<file path="src/rtl/conv_stream_loader_if.sv">
// ============================================================================
// Module   : conv_stream_loader_if
// Brief    : Byte-stream input and result-output handshakes of the loader.
// Revision : 1.0
// ============================================================================
`default_nettype none

interface conv_stream_loader_if #(
  parameter int DATA_W = 8
);
  logic [DATA_W-1:0]   s_data;
  logic                s_first;
  logic                s_valid;
  logic                s_ready;
  logic [4*DATA_W-1:0] res_out;
  logic                res_valid;
  logic                res_ready;

  modport master (
    output s_data, s_first, s_valid, res_ready,
    input  s_ready, res_out, res_valid
  );

  modport slave (
    input  s_data, s_first, s_valid, res_ready,
    output s_ready, res_out, res_valid
  );
endinterface

`default_nettype wire

</file>
<file path="src/rtl/conv_stream_loader.sv">
// ============================================================================
// Module   : conv_stream_loader
// Brief    : Loads pixels/weights for the systolic conv array, runs it, and
//            hands the captured results downstream.
// Revision : 1.0
// ============================================================================
`default_nettype none

module conv_stream_loader #(
  parameter int DATA_W     = 8,
  parameter int N_IN       = 16,
  parameter int N_FIL      = 9,
  parameter int RUN_CYCLES = 16
) (
  input  wire logic                    clk,
  input  wire logic                    rst,
  conv_stream_loader_if.slave          bus,
  output logic [N_IN*DATA_W-1:0]       in_flat,
  output logic [N_FIL*DATA_W-1:0]      fil_flat,
  output logic                         arr_rst,
  input  wire logic [4*DATA_W-1:0]     res_in,
  output logic                         busy
);

  localparam int             IDX_W     = 5;
  localparam logic [IDX_W-1:0] LAST_SLOT = IDX_W'(N_IN + N_FIL - 1);
  localparam logic [4:0]     LAST_RUN  = 5'(RUN_CYCLES - 1);

  typedef enum logic [1:0] {
    LOAD = 2'd0,
    RUN  = 2'd1,
    DONE = 2'd2
  } state_t;

  state_t              state, state_nx;
  logic [IDX_W-1:0]    idx, idx_nx, wr_slot;
  logic [4:0]          cnt, cnt_nx;
  logic                wr_en, capture, xfer;
  logic                res_valid_q, res_valid_nx;
  logic [4*DATA_W-1:0] res_q;

  assign bus.s_ready   = (state == LOAD) & rst;
  assign bus.res_out   = res_q;
  assign bus.res_valid = res_valid_q;
  assign xfer          = bus.s_valid & bus.s_ready;
  assign arr_rst       = (state != RUN);
  assign busy          = (state == RUN) | (state == DONE);

  always_comb begin
    state_nx     = state;
    idx_nx       = idx;
    cnt_nx       = cnt;
    wr_en        = 1'b0;
    wr_slot      = idx;
    capture      = 1'b0;
    res_valid_nx = res_valid_q;
    case (state)
      LOAD: begin
        if (xfer) begin
          wr_en = 1'b1;
          // s_first resynchronises the frame without clearing earlier slots
          if (bus.s_first) begin
            wr_slot = '0;
            idx_nx  = IDX_W'(1);
          end else begin
            idx_nx = idx + IDX_W'(1);
            if (idx == LAST_SLOT) begin
              state_nx = RUN;
              cnt_nx   = '0;
            end
          end
        end
      end
      RUN: begin
        cnt_nx = cnt + 5'd1;
        if (cnt == LAST_RUN) begin
          capture      = 1'b1;
          res_valid_nx = 1'b1;
          state_nx     = DONE;
        end
      end
      DONE: begin
        if (bus.res_ready) begin
          res_valid_nx = 1'b0;
          idx_nx       = '0;
          state_nx     = LOAD;
        end
      end
      default: state_nx = LOAD;
    endcase
  end

  always_ff @(posedge clk or negedge rst) begin
    if (!rst) begin
      state       <= LOAD;
      idx         <= '0;
      cnt         <= '0;
      res_valid_q <= 1'b0;
      res_q       <= '0;
      in_flat     <= '0;
      fil_flat    <= '0;
    end else begin
      state       <= state_nx;
      idx         <= idx_nx;
      cnt         <= cnt_nx;
      res_valid_q <= res_valid_nx;
      if (capture) begin
        res_q <= res_in;
      end
      if (wr_en) begin
        for (int k = 0; k < N_IN; k++) begin
          if (wr_slot == IDX_W'(k)) begin
            in_flat[(N_IN-1-k)*DATA_W +: DATA_W] <= bus.s_data;
          end
        end
        for (int k = 0; k < N_FIL; k++) begin
          if (wr_slot == IDX_W'(N_IN + k)) begin
            fil_flat[(N_FIL-1-k)*DATA_W +: DATA_W] <= bus.s_data;
          end
        end
      end
    end
  end

endmodule

`default_nettype wire

</file>
<file path="src/flat_wrapper.sv">
// flat-port wrapper written by rule: the top's interface ports become plain ports
module conv_stream_loader_flat 
#(
  parameter int DATA_W     = 8,
  parameter int N_IN       = 16,
  parameter int N_FIL      = 9,
  parameter int RUN_CYCLES = 16
)
  (clk, rst, in_flat, fil_flat, arr_rst, res_in, busy, bus_s_data, bus_s_first, bus_s_valid, bus_res_ready, bus_s_ready, bus_res_out, bus_res_valid);
  conv_stream_loader_if #(.DATA_W(DATA_W)) bus_i ();
  input  wire logic clk;
  input  wire logic rst;
  output logic [N_IN*DATA_W-1:0] in_flat;
  output logic [N_FIL*DATA_W-1:0] fil_flat;
  output logic arr_rst;
  input  wire logic [4*DATA_W-1:0] res_in;
  output logic busy;
  input wire logic [$bits(bus_i.s_data)-1:0] bus_s_data;
  input wire logic [$bits(bus_i.s_first)-1:0] bus_s_first;
  input wire logic [$bits(bus_i.s_valid)-1:0] bus_s_valid;
  input wire logic [$bits(bus_i.res_ready)-1:0] bus_res_ready;
  output wire logic [$bits(bus_i.s_ready)-1:0] bus_s_ready;
  output wire logic [$bits(bus_i.res_out)-1:0] bus_res_out;
  output wire logic [$bits(bus_i.res_valid)-1:0] bus_res_valid;
  assign bus_i.s_data = bus_s_data;
  assign bus_i.s_first = bus_s_first;
  assign bus_i.s_valid = bus_s_valid;
  assign bus_i.res_ready = bus_res_ready;
  assign bus_s_ready = bus_i.s_ready;
  assign bus_res_out = bus_i.res_out;
  assign bus_res_valid = bus_i.res_valid;
  conv_stream_loader #(.DATA_W(DATA_W), .N_IN(N_IN), .N_FIL(N_FIL), .RUN_CYCLES(RUN_CYCLES)) u_core (.clk(clk), .rst(rst), .bus(bus_i), .in_flat(in_flat), .fil_flat(fil_flat), .arr_rst(arr_rst), .res_in(res_in), .busy(busy));
endmodule
</file>
<file path="config.mk">
export PLATFORM = ihp-sg13g2
export DESIGN_NAME = conv_stream_loader_flat
export DESIGN_NICKNAME = d
export VERILOG_FILES = /design/src/rtl/conv_stream_loader_if.sv /design/src/rtl/conv_stream_loader.sv /design/src/flat_wrapper.sv
export SDC_FILE = /design/constraint.sdc
export NUM_CORES = 1
export LEC_CHECK = 0
export BUFFER_PORTS_ARGS = -buffer_cell sg13g2_buf_1
export CORE_ASPECT_RATIO = 1.1
export CORE_MARGIN = 20
export CORE_UTILIZATION = 53
export CTS_BUF_LIST = sg13g2_buf_8 sg13g2_buf_16
export CTS_CLUSTER_DIAMETER = 150
export CTS_CLUSTER_SIZE = 8
export DETAILED_ROUTE_END_ITERATION = 10
export GPL_ROUTABILITY_DRIVEN = 0
export GPL_TIMING_DRIVEN = 0
export PLACE_DENSITY = 0.88
export SYNTH_ARGS = -nofsm -noshare
export SYNTH_HDL_FRONTEND = slang
export SYNTH_SLANG_ARGS = --single-unit
</file>
<file path="constraint.sdc">
create_clock -name clk -period 1.54 [get_ports clk]
set_input_delay 0.231 -clock clk [delete_from_list [all_inputs] [get_ports clk]]
set_output_delay 0.231 -clock clk [all_outputs]
set_load 0.01 [all_outputs]
</file>
# Word level (Yosys, flattened, before mapping)
# Index checks and enable logic that the tools add are counted.
dict set report word_totals {
  reg_bits 245
  input_bits 45
  output_inout_bits 236
  elab_cells 127
}
dict set report op_classes {
  add_sub_neg 2
  eq_ne 34
  mux 24
  n_bitwise 3
  n_reduce_logical 34
}
# op n
set op_table {}
lappend op_table {{5-bit equality test, second input constant} 10}
lappend op_table {{2-bit AND reduction} 25}
lappend op_table {{5-bit by 4-bit equality test with 1-bit output, second input constant} 9}
lappend op_table {{5-bit 2-to-1 mux} 9}
lappend op_table {{5-bit by 3-bit equality test with 1-bit output, second input constant} 4}
lappend op_table {{5-bit one-hot mux with 2 select lines} 2}
lappend op_table {{5-bit by 1-bit adder with 5-bit output, second input constant} 2}
lappend op_table {{5-bit by 2-bit equality test with 1-bit output, second input constant} 2}
lappend op_table {{2-bit 2-to-1 mux} 5}
lappend op_table {{2-bit inequality test, second input constant} 4}
lappend op_table {{1-bit 2-to-1 mux} 6}
lappend op_table {{2-bit one-hot mux with 3 select lines} 1}
lappend op_table {{3-bit AND reduction} 2}
lappend op_table {{2-bit nonzero test} 3}
lappend op_table {{5-bit by 1-bit equality test with 1-bit output, second input constant} 1}
lappend op_table {{5-bit logical NOT} 1}
lappend op_table {{5-bit AND reduction} 1}
lappend op_table {{2-bit by 1-bit inequality test with 1-bit output, second input constant} 2}
lappend op_table {{4-bit AND reduction} 1}
lappend op_table {{1-bit bitwise AND} 2}
lappend op_table {{2-bit by 1-bit equality test with 1-bit output, second input constant} 1}
lappend op_table {{2-bit equality test, second input constant} 1}
lappend op_table {{2-bit logical NOT} 1}
lappend op_table {{1-bit one-hot mux with 2 select lines} 1}
lappend op_table {{1-bit bitwise OR} 1}

# Depth between registers and ports, before layout
# Gate-level depths: netlist of the first run.
dict set report logic_depth {
  ltp_word 7
  ltp_mapped 8
  depth_no_buf 4
}

# Least setup slack after synthesis of the first run
# OpenSTA, ideal clock, no wires.
dict set report synth_timing {
  kind {flip-flop to flip-flop}
  start {reg u_core.state[0]}
  end {reg u_core.res_q[0] (netlist: u_core.bus.res_out[0])}
  setup_ns 0.122
  t_arrival_ns 1.033
  path_slack_ns 0.385
  stages_incl_launch_ff 9
  synth_period_minus_slack_ns 1.155
  path_cell_list {dfrbpq_1 buf_8 nor2b_2 buf_8 nand4_1 nor2_2 buf_8 buf_16 mux2_1}
}
dict set report synth_between {
  elab_chain_len 2
}
# item line_no
set synth_rtl {}
lappend synth_rtl {{from (decl)} conv_stream_loader.sv:35} ;# state_t state, state_nx;
lappend synth_rtl {{from (signal assigned)} conv_stream_loader.sv:103} ;# state <= state_nx;
lappend synth_rtl {{2-bit by 1-bit equality test with 1-bit output} conv_stream_loader.sv:57} ;# case (state)
lappend synth_rtl {{1-bit 2-to-1 mux} conv_stream_loader.sv:57}
lappend synth_rtl {{to (signal assigned)} conv_stream_loader.sv:108} ;# res_q <= res_in;
lappend synth_rtl {{to (decl)} conv_stream_loader.sv:40} ;# logic [4*DATA_W-1:0] res_q;
# Every way passes these cells.
# A chain may end at the register's enable or synchronous reset.

# Worst setup path after layout of the first run
dict set report layout_timing {
  start {in rst}
  end {reg u_core.in_flat[7]}
}
dict set report layout_between {
  elab_chain_len 6
}
# item line_no
set layout_rtl {}
lappend layout_rtl {{from (decl)} flat_wrapper.sv:12} ;# input wire logic rst;
lappend layout_rtl {{1-bit bitwise AND *} conv_stream_loader.sv:42} ;# assign bus.s_ready = (state == LOAD) & rst;
lappend layout_rtl {{1-bit bitwise AND *} conv_stream_loader.sv:45} ;# assign xfer = bus.s_valid & bus.s_ready;
lappend layout_rtl {{5-bit 2-to-1 mux} conv_stream_loader.sv:59} ;# if (xfer) begin
lappend layout_rtl {{5-bit 2-to-1 mux} conv_stream_loader.sv:57}
lappend layout_rtl {{5-bit by 4-bit equality test with 1-bit output} conv_stream_loader.sv:112} ;# if (wr_slot == IDX_W'(k)) begin
lappend layout_rtl {{2-bit AND reduction (no line) *} --}
lappend layout_rtl {{to (signal, indexed assignment)} conv_stream_loader.sv:113} ;# in_flat[(N_IN-1-k)*DATA_W +: DATA_W] <= bus.s_data;
lappend layout_rtl {{to (decl)} conv_stream_loader.sv:18} ;# output logic [N_IN*DATA_W-1:0] in_flat,
# Mark *: on every way between the ends. The rest lies on a longest branch, timed or not.

==> impl_metrics.yaml, run 1 <==
yosys:
  synth_simple_gate_area_share_pct: 4.236
  synth_xor_area_share_pct: 0.2415
  synth_area_per_cell_sq_um: 28.09
  yosys_warnings: 1
  synth_top_cell_area_share_pct: 66.56
  synthFlopType: "dfrbpq_1"
  synth_largest_area_cell: "dfrbpq_1"
  syn_nets: 687
  synth_comb_area_leader: "multiplexers"
  synth.ff_latch_count: 245
  muxShareOfSynthArea_pct: 23.45
  synth_cell_types: 29
  synth_compound_area_share_pct: 0.8752
  synth_area_leaders: "dfrbpq_1, mux2_1, buf_4"
  synth.cell_area_sq_um: 18030
  synthCells: 642
  seq_area_frac_synth_pct: 66.56
power:
  share_comb_of_total_power_pct: 7.0
  p_clk_share_pct: 33.1
  p_leak_nw: 870.0
  p_int_mw: 13.34
  switching_share_pct: 16.48
  ir_drop_mv: 16.76
  pwr_density_cell_nw_per_um2: 718.3
  seqPwrFrac_pct: 59.9
  power_mw: 15.97
  p_sw_mw: 2.632
clock_network:
  numCtsBuffers: 40
  hold_buffers: 0
  htree_levels: 3
  cts.sinks: 245
  ctsLongestPathBuffers: 3
  tritoncts: "built"
  clock_tree.root_cell: "buf_8"
  cts.clk_slew.worst_paths_ps: 20
  insertion_delay_ps: 290
placement:
  port_buffers: 272
  hpwl_um: 31540
grt:
  grt_pass1_wl_um: 58730
  antenna_found_initial: 0
  track_usage_pct: 10.54
  grt_max_degree: 9
  grt_remaining_overflow: 0
  grt_pass1_vias: 6966
finish:
  layout_common_cells: "buf_1, dfrbpq_1, mux2_1, buf_16, nand2_1"
  areaGrowthSynthToFinish_pct: 23.29
  final_util_pct: 66.96
  mostFrequentLayoutCell: "buf_1"
  post_route_cells_drive_above_1_share_pct: 9.445
  diodes: 0
  nFillCells: 1402
  regArea_sq_um: 12000
  multiInputGateArea_sq_um: 5193
  nets: 1072
die:
  start_util_pct: 54.31
  die-area_sq_um: 50390
  row_count: 50
  dieWidth_um: 215.9
  tap_cells: 0
  io-pin-count: 281
  core_area_sq_um: 33200
  die_h_um: 233.5
critical_path:
  critPathMaxStageDelay_ps: 190
  arrival_ps: 1640
  cp.required_ps: 1710
  cpMostUsedCell: "buf_2"
  cp_cell_sequence: "buf_2 > buf_4 > nand3b_1 > buf_2 > buf_2 > or2_1 > nor4_2 > buf_2 > buf_2 > mux2_1"
  cp_slowest_cell: "mux2_1"
  r2r_start: "u_core.state[0]$_DFFE_PN0P_"
  start_kind: "input port"
  reg2reg_depth: 9
  crit_type: "input port to register"
  r2r_slack_ps: 100
  worstPathMaxFanout: 8
  cp-end-kind: "register"
  r2r_end: "u_core.bus.res_out[9]$_DFFE_PN0P_"
drt:
  vias: 6449
  drtIter0Drc: 354
  wl_metal4_um: 789
  viasPerCell: 6.279
  antenna_left: 0
  wl_um: 40500
  metal3_length_um: 18380
  wl_per_cell_um: 39.44
  drc: 0
  dr.pass1.iters: 4
  routedLengthmetal2_um: 21330
sta:
  worstMarginPinSlew_ps: 323.8
  min_period_ps: 1469
  fin_skew_ps: 8.096
  fin_crit_sh_pct: 95.37
  maxSlewViolCount: 0
  fanout_violations: 0
  relSlewSlack_pct: 87.09
  max_freq_ghz: 0.6809
  rsz0062_at_grt: "no"
  finalSetupViolations: 0
  hold_viol_final: 0
hold_path:
  min_path_cells: 2
  hp-start: "res_in[6]"
  hold_class: "input port to register"
  hold_path_end: "u_core.bus.res_out[6]$_DFFE_PN0P_"
run:
  maxCapViolCount: 0
status:
  status: "finished clean"
[kinds of logic after synthesis]
| logic type | count (synthesis) |
|---|---|
| simple gates | 78 |
| mux | 233 |
| xor+xnor | 3 |
| flops | 245 |
| buf+inv | 67 |
| compound gates | 16 |
[power groups by stage]
stage	sequential, mW	clock, mW	combinational [mW]
2_1_floorplan	9.68	0	0.409
3_3_place_gp	9.75	0	1.03
3_5_place_dp	9.62	0	1.13
4_1_cts	9.56	5.32	1.13
5_1_grt	9.59	5.55	1.22
6_report	9.56	5.29	1.12
[flip-flops by register name, summed over array words and instances, names as in the netlist]
signal / cells
u_core.in_flat: 128
u_core.fil_flat: 72
u_core.bus.res_out: 32
u_core.cnt: 5
u_core.idx: 5
u_core.state: 2
u_core.bus.res_valid: 1
[through the flow]
stage | hold slack (ps) | instances | TNS [ps] | worst slack, ps | instance area, sq um
2_1_floorplan | 297.1 | 642 | 0 | 384.7 | 18030
3_3_place_gp | 293.3 | 914 | -2061640 | -4963 | 20010
3_5_place_dp | 308.1 | 984 | -116510 | -881.4 | 20510
4_1_cts | 107.6 | 1025 | 0 | 2.212 | 22200
5_1_grt | 102.9 | 1027 | 0 | 10.67 | 22230
6_report | 131.7 | 1027 | 0 | 71.25 | 22230
[timing repair]
| action | 4_1_cts | 5_1_grt |
|---|---|---|
| pin swaps | 1 | 1 |
| setup endpoints to repair | 201 | 51 |
| setup buffers | 1 | 2 |
| gates resized for setup | 4 | 7 |
[area by class of cell]
| class | instances | area share [%] |
|---|---|---|
| repair buffers | 343 | 11.30 |
| flip-flops and latches | 245 | 53.99 |
| plain buffers | 63 | 3.664 |
| multi-input cells | 330 | 23.36 |
| inverters | 4 | 0.09794 |
| clock buffers | 42 | 7.590 |
[worst max path at each step]
stage / startpoint / to / slack (ps) / depth (start not counted)
after floorplan: u_core.state[0]$_DFFE_PN0P_ / u_core.bus.res_out[0]$_DFFE_PN0P_ / 380 / 8
after CTS: u_core.state[0]$_DFFE_PN0P_ / u_core.bus.res_out[9]$_DFFE_PN0P_ / 2 / 9
after global placement: rst / u_core.fil_flat[42]$_DFFE_PN0P_ / -4960 / 7
after detailed placement: rst / u_core.fil_flat[5]$_DFFE_PN0P_ / -880 / 11
after global routing: rst / u_core.in_flat[7]$_DFFE_PN0P_ / 10 / 10
final: rst / u_core.in_flat[7]$_DFFE_PN0P_ / 70 / 10
[cell usage after synthesis, drive strengths merged (4+ instances only)]
master / n
nand2b: 8
or2: 5
nor4: 8
inv: 4
nor2b: 5
o21ai: 11
and2: 4
nand2: 25
dfrbpq: 245
mux2: 233
nor2: 11
buf: 63
[worst max-delay path, delay by kind of cell]
kind	cells	cell delay, ps
simple gates	3	380
mux	1	190
buf+inv	6	840
[layer usage]
metal	part of all wire, %	GRT usage [%]
Metal2	53	26.20
Metal3	45	16.81
Metal4	1.9	0
Metal5	0	0
Note: power is estimated with default switching activity, not from simulation.
==> run 2: changes to the inputs <==
--- a/config.mk
+++ b/config.mk
@@ -8,14 +8,14 @@
 export BUFFER_PORTS_ARGS = -buffer_cell sg13g2_buf_1
 export CORE_ASPECT_RATIO = 1.1
 export CORE_MARGIN = 20
-export CORE_UTILIZATION = 53
-export CTS_BUF_LIST = sg13g2_buf_8 sg13g2_buf_16
+export CORE_UTILIZATION = 54
+export CTS_BUF_LIST = sg13g2_buf_8
 export CTS_CLUSTER_DIAMETER = 150
 export CTS_CLUSTER_SIZE = 8
 export DETAILED_ROUTE_END_ITERATION = 10
 export GPL_ROUTABILITY_DRIVEN = 0
 export GPL_TIMING_DRIVEN = 0
-export PLACE_DENSITY = 0.88
+export PLACE_DENSITY = 0.89
 export SYNTH_ARGS = -nofsm -noshare
 export SYNTH_HDL_FRONTEND = slang
 export SYNTH_SLANG_ARGS = --single-unit
==> impl_metrics.yaml, run 2 (synthesis results as in run 1) <==
finish:
  top_register: "u_core.in_flat"
  areaGrowthSynthToFinish_pct: 19.53
  multiInputGateArea_sq_um: 5193
  largest_reg_flops: 128
  nets: 1071
  final_util_pct: 66.97
  nFillCells: 1360
  layout_common_cells: "buf_1, dfrbpq_1, mux2_1, buf_8, buf_4"
  regArea_sq_um: 12000
  post_route_cells_drive_above_1_share_pct: 9.454
  finalInstanceArea_sq_um: 21550
  diodes: 0
  mostFrequentLayoutCell: "buf_1"
  layout.cells.non_filler: 1026
power:
  p_leak_nw: 831.6
  power_mw: 14.14
  seqPwrFrac_pct: 67.5
  p_sw_mw: 2.292
  pwr_density_cell_nw_per_um2: 655.9
  share_comb_of_total_power_pct: 7.7
  switching_share_pct: 16.21
  p_int_mw: 11.84
  ir_drop_mv: 4.557
  p_clk_share_pct: 24.8
drt:
  wl_per_cell_um: 37.33
  routedLengthmetal2_um: 20310
  viasPerCell: 6.019
  dr.pass1.iters: 6
  wl_um: 38300
  wl_metal4_um: 385
  metal3_length_um: 17610
  antenna_left: 0
  drtIter0Drc: 316
  vias: 6176
  drc: 0
clock_network:
  ctsLongestPathBuffers: 3
  clock_tree.root_cell: "buf_8"
  hold_buffers: 0
  cts.clk_slew.worst_paths_ps: 30
  htree_levels: 3
  numCtsBuffers: 40
  insertion_delay_ps: 270
  tritoncts: "built"
  cts.sinks: 245
die:
  io-pin-count: 281
  core_area_sq_um: 32180
  tap_cells: 0
  die_h_um: 231.7
  start_util_pct: 56.03
  dieWidth_um: 214.2
  row_count: 49
  die-area_sq_um: 49630
grt:
  grt_max_degree: 9
  grt_remaining_overflow: 0
  track_usage_pct: 10.10
  antenna_found_initial: 0
  grt_pass1_wl_um: 56250
  grt_pass1_vias: 6813
critical_path:
  worstPathMaxFanout: 8
  crit_type: "input port to register"
  critPathMaxStageDelay_ps: 270
  cp.required_ps: 1690
  cp_cell_sequence: "buf_4 > buf_8 > buf_4 > nand3b_1 > buf_2 > buf_2 > or4_1 > nor2_1 > buf_4 > mux2_1"
  start_kind: "input port"
  cpMostUsedCell: "buf_4"
  r2r_slack_ps: 90
  cp_slowest_cell: "or4_1"
  arrival_ps: 1620
  cp-end-kind: "register"
sta:
  worstMarginPinSlew_ps: 281.1
  relSlewSlack_pct: 88.79
  rsz0062_at_grt: "no"
  maxSlewViolCount: 0
  timing.final.ws_setup_ps: 72.60
  hold_viol_final: 0
  fanout_violations: 0
  finalSetupViolations: 0
  min_period_ps: 1467
  max_freq_ghz: 0.6815
  fin_skew_ps: 5.527
  fin_crit_sh_pct: 95.29
placement:
  pre_cts_ws_ps: -1041
  port_buffers: 272
  hpwl_um: 30770
  dpl.cell_count: 984
  dpl_cell_area_sq_um: 20510
hold_path:
  hold_class: "input port to register"
run:
  maxCapViolCount: 0
status:
  status: "finished clean"
==> run 2: changes by cell type in the layout (fill, tap and decap cells not counted), sizes merged <==
| cell | previous run | this run |
|---|---|---|
| buf | 448 | 447 |
==> run 2: cell type report <==
cell class	count	share of cell area, %
multi-input cells	330	24.09
inverters	4	0.1010
plain buffers	63	3.780
repair buffers	342	11.74
flip-flops and latches	245	55.69
clock buffers	42	4.596
==> run 2: timing repair <==
item	in CTS	in global routing
gates cloned	0	0
endpoints found under the hold margin	0	0
endpoints found under the setup margin	237	22
pin swaps	1	0
setup buffers	2	0
gates resized for setup	12	2
==> run 2: per-stage QoR <==
| step | hold WS (ps) | setup TNS (ps) |
|---|---|---|
| final | 145.8 | 0 |
| after global routing | 117.5 | 0 |
| after CTS | 124.0 | 0 |
| after detailed placement | 307.9 | -152080 |
| after global placement | 291.9 | -2079230 |
| after floorplan | 297.1 | 0 |
==> run 2: path summary, 6_finish.rpt <==
| path | from | endpoint | depth (start not counted) |
|---|---|---|---|
| max | rst | u_core.fil_flat[47]$_DFFE_PN0P_ | 10 |
| min | res_in[19] | u_core.bus.res_out[19]$_DFFE_PN0P_ | 2 |
| max reg2reg | u_core.state[0]$_DFFE_PN0P_ | u_core.bus.res_out[9]$_DFFE_PN0P_ | 9 |
| min reg2reg | u_core.in_flat[18]$_DFFE_PN0P_ | u_core.in_flat[18]$_DFFE_PN0P_ | 1 |
| max in group asynchronous | rst | u_core.bus.res_valid$_DFFE_PN0P_ | 5 |
| min in group asynchronous | rst | u_core.in_flat[27]$_DFFE_PN0P_ | 2 |
==> run 2: power groups by stage <==
| stage | Sequential [mW] | Combinational (mW) | Clock [mW] |
|---|---|---|---|
| detailed placement | 9.62 | 1.10 | 0 |
| floorplan | 9.68 | 0.409 | 0 |
| global route | 9.58 | 1.19 | 3.75 |
| global placement | 9.75 | 1.03 | 0 |
| finish | 9.54 | 1.09 | 3.51 |
| CTS | 9.54 | 1.11 | 3.53 |
==> run 2: worst max-delay path: cells and delay by family <==
kind	cells	cell delay (ps)
buffers and inverters	6	730
multiplexers	1	170
AND/OR/NAND/NOR	3	480
==> run 2: metal layers <==
metal	GRT usage [%]	vias up	part of all wire, %
Metal1	-	3196	-
Metal2	24.68	2919	53
Metal3	16.49	61	46
Metal4	0	0	1.0
Metal5	0	-	0
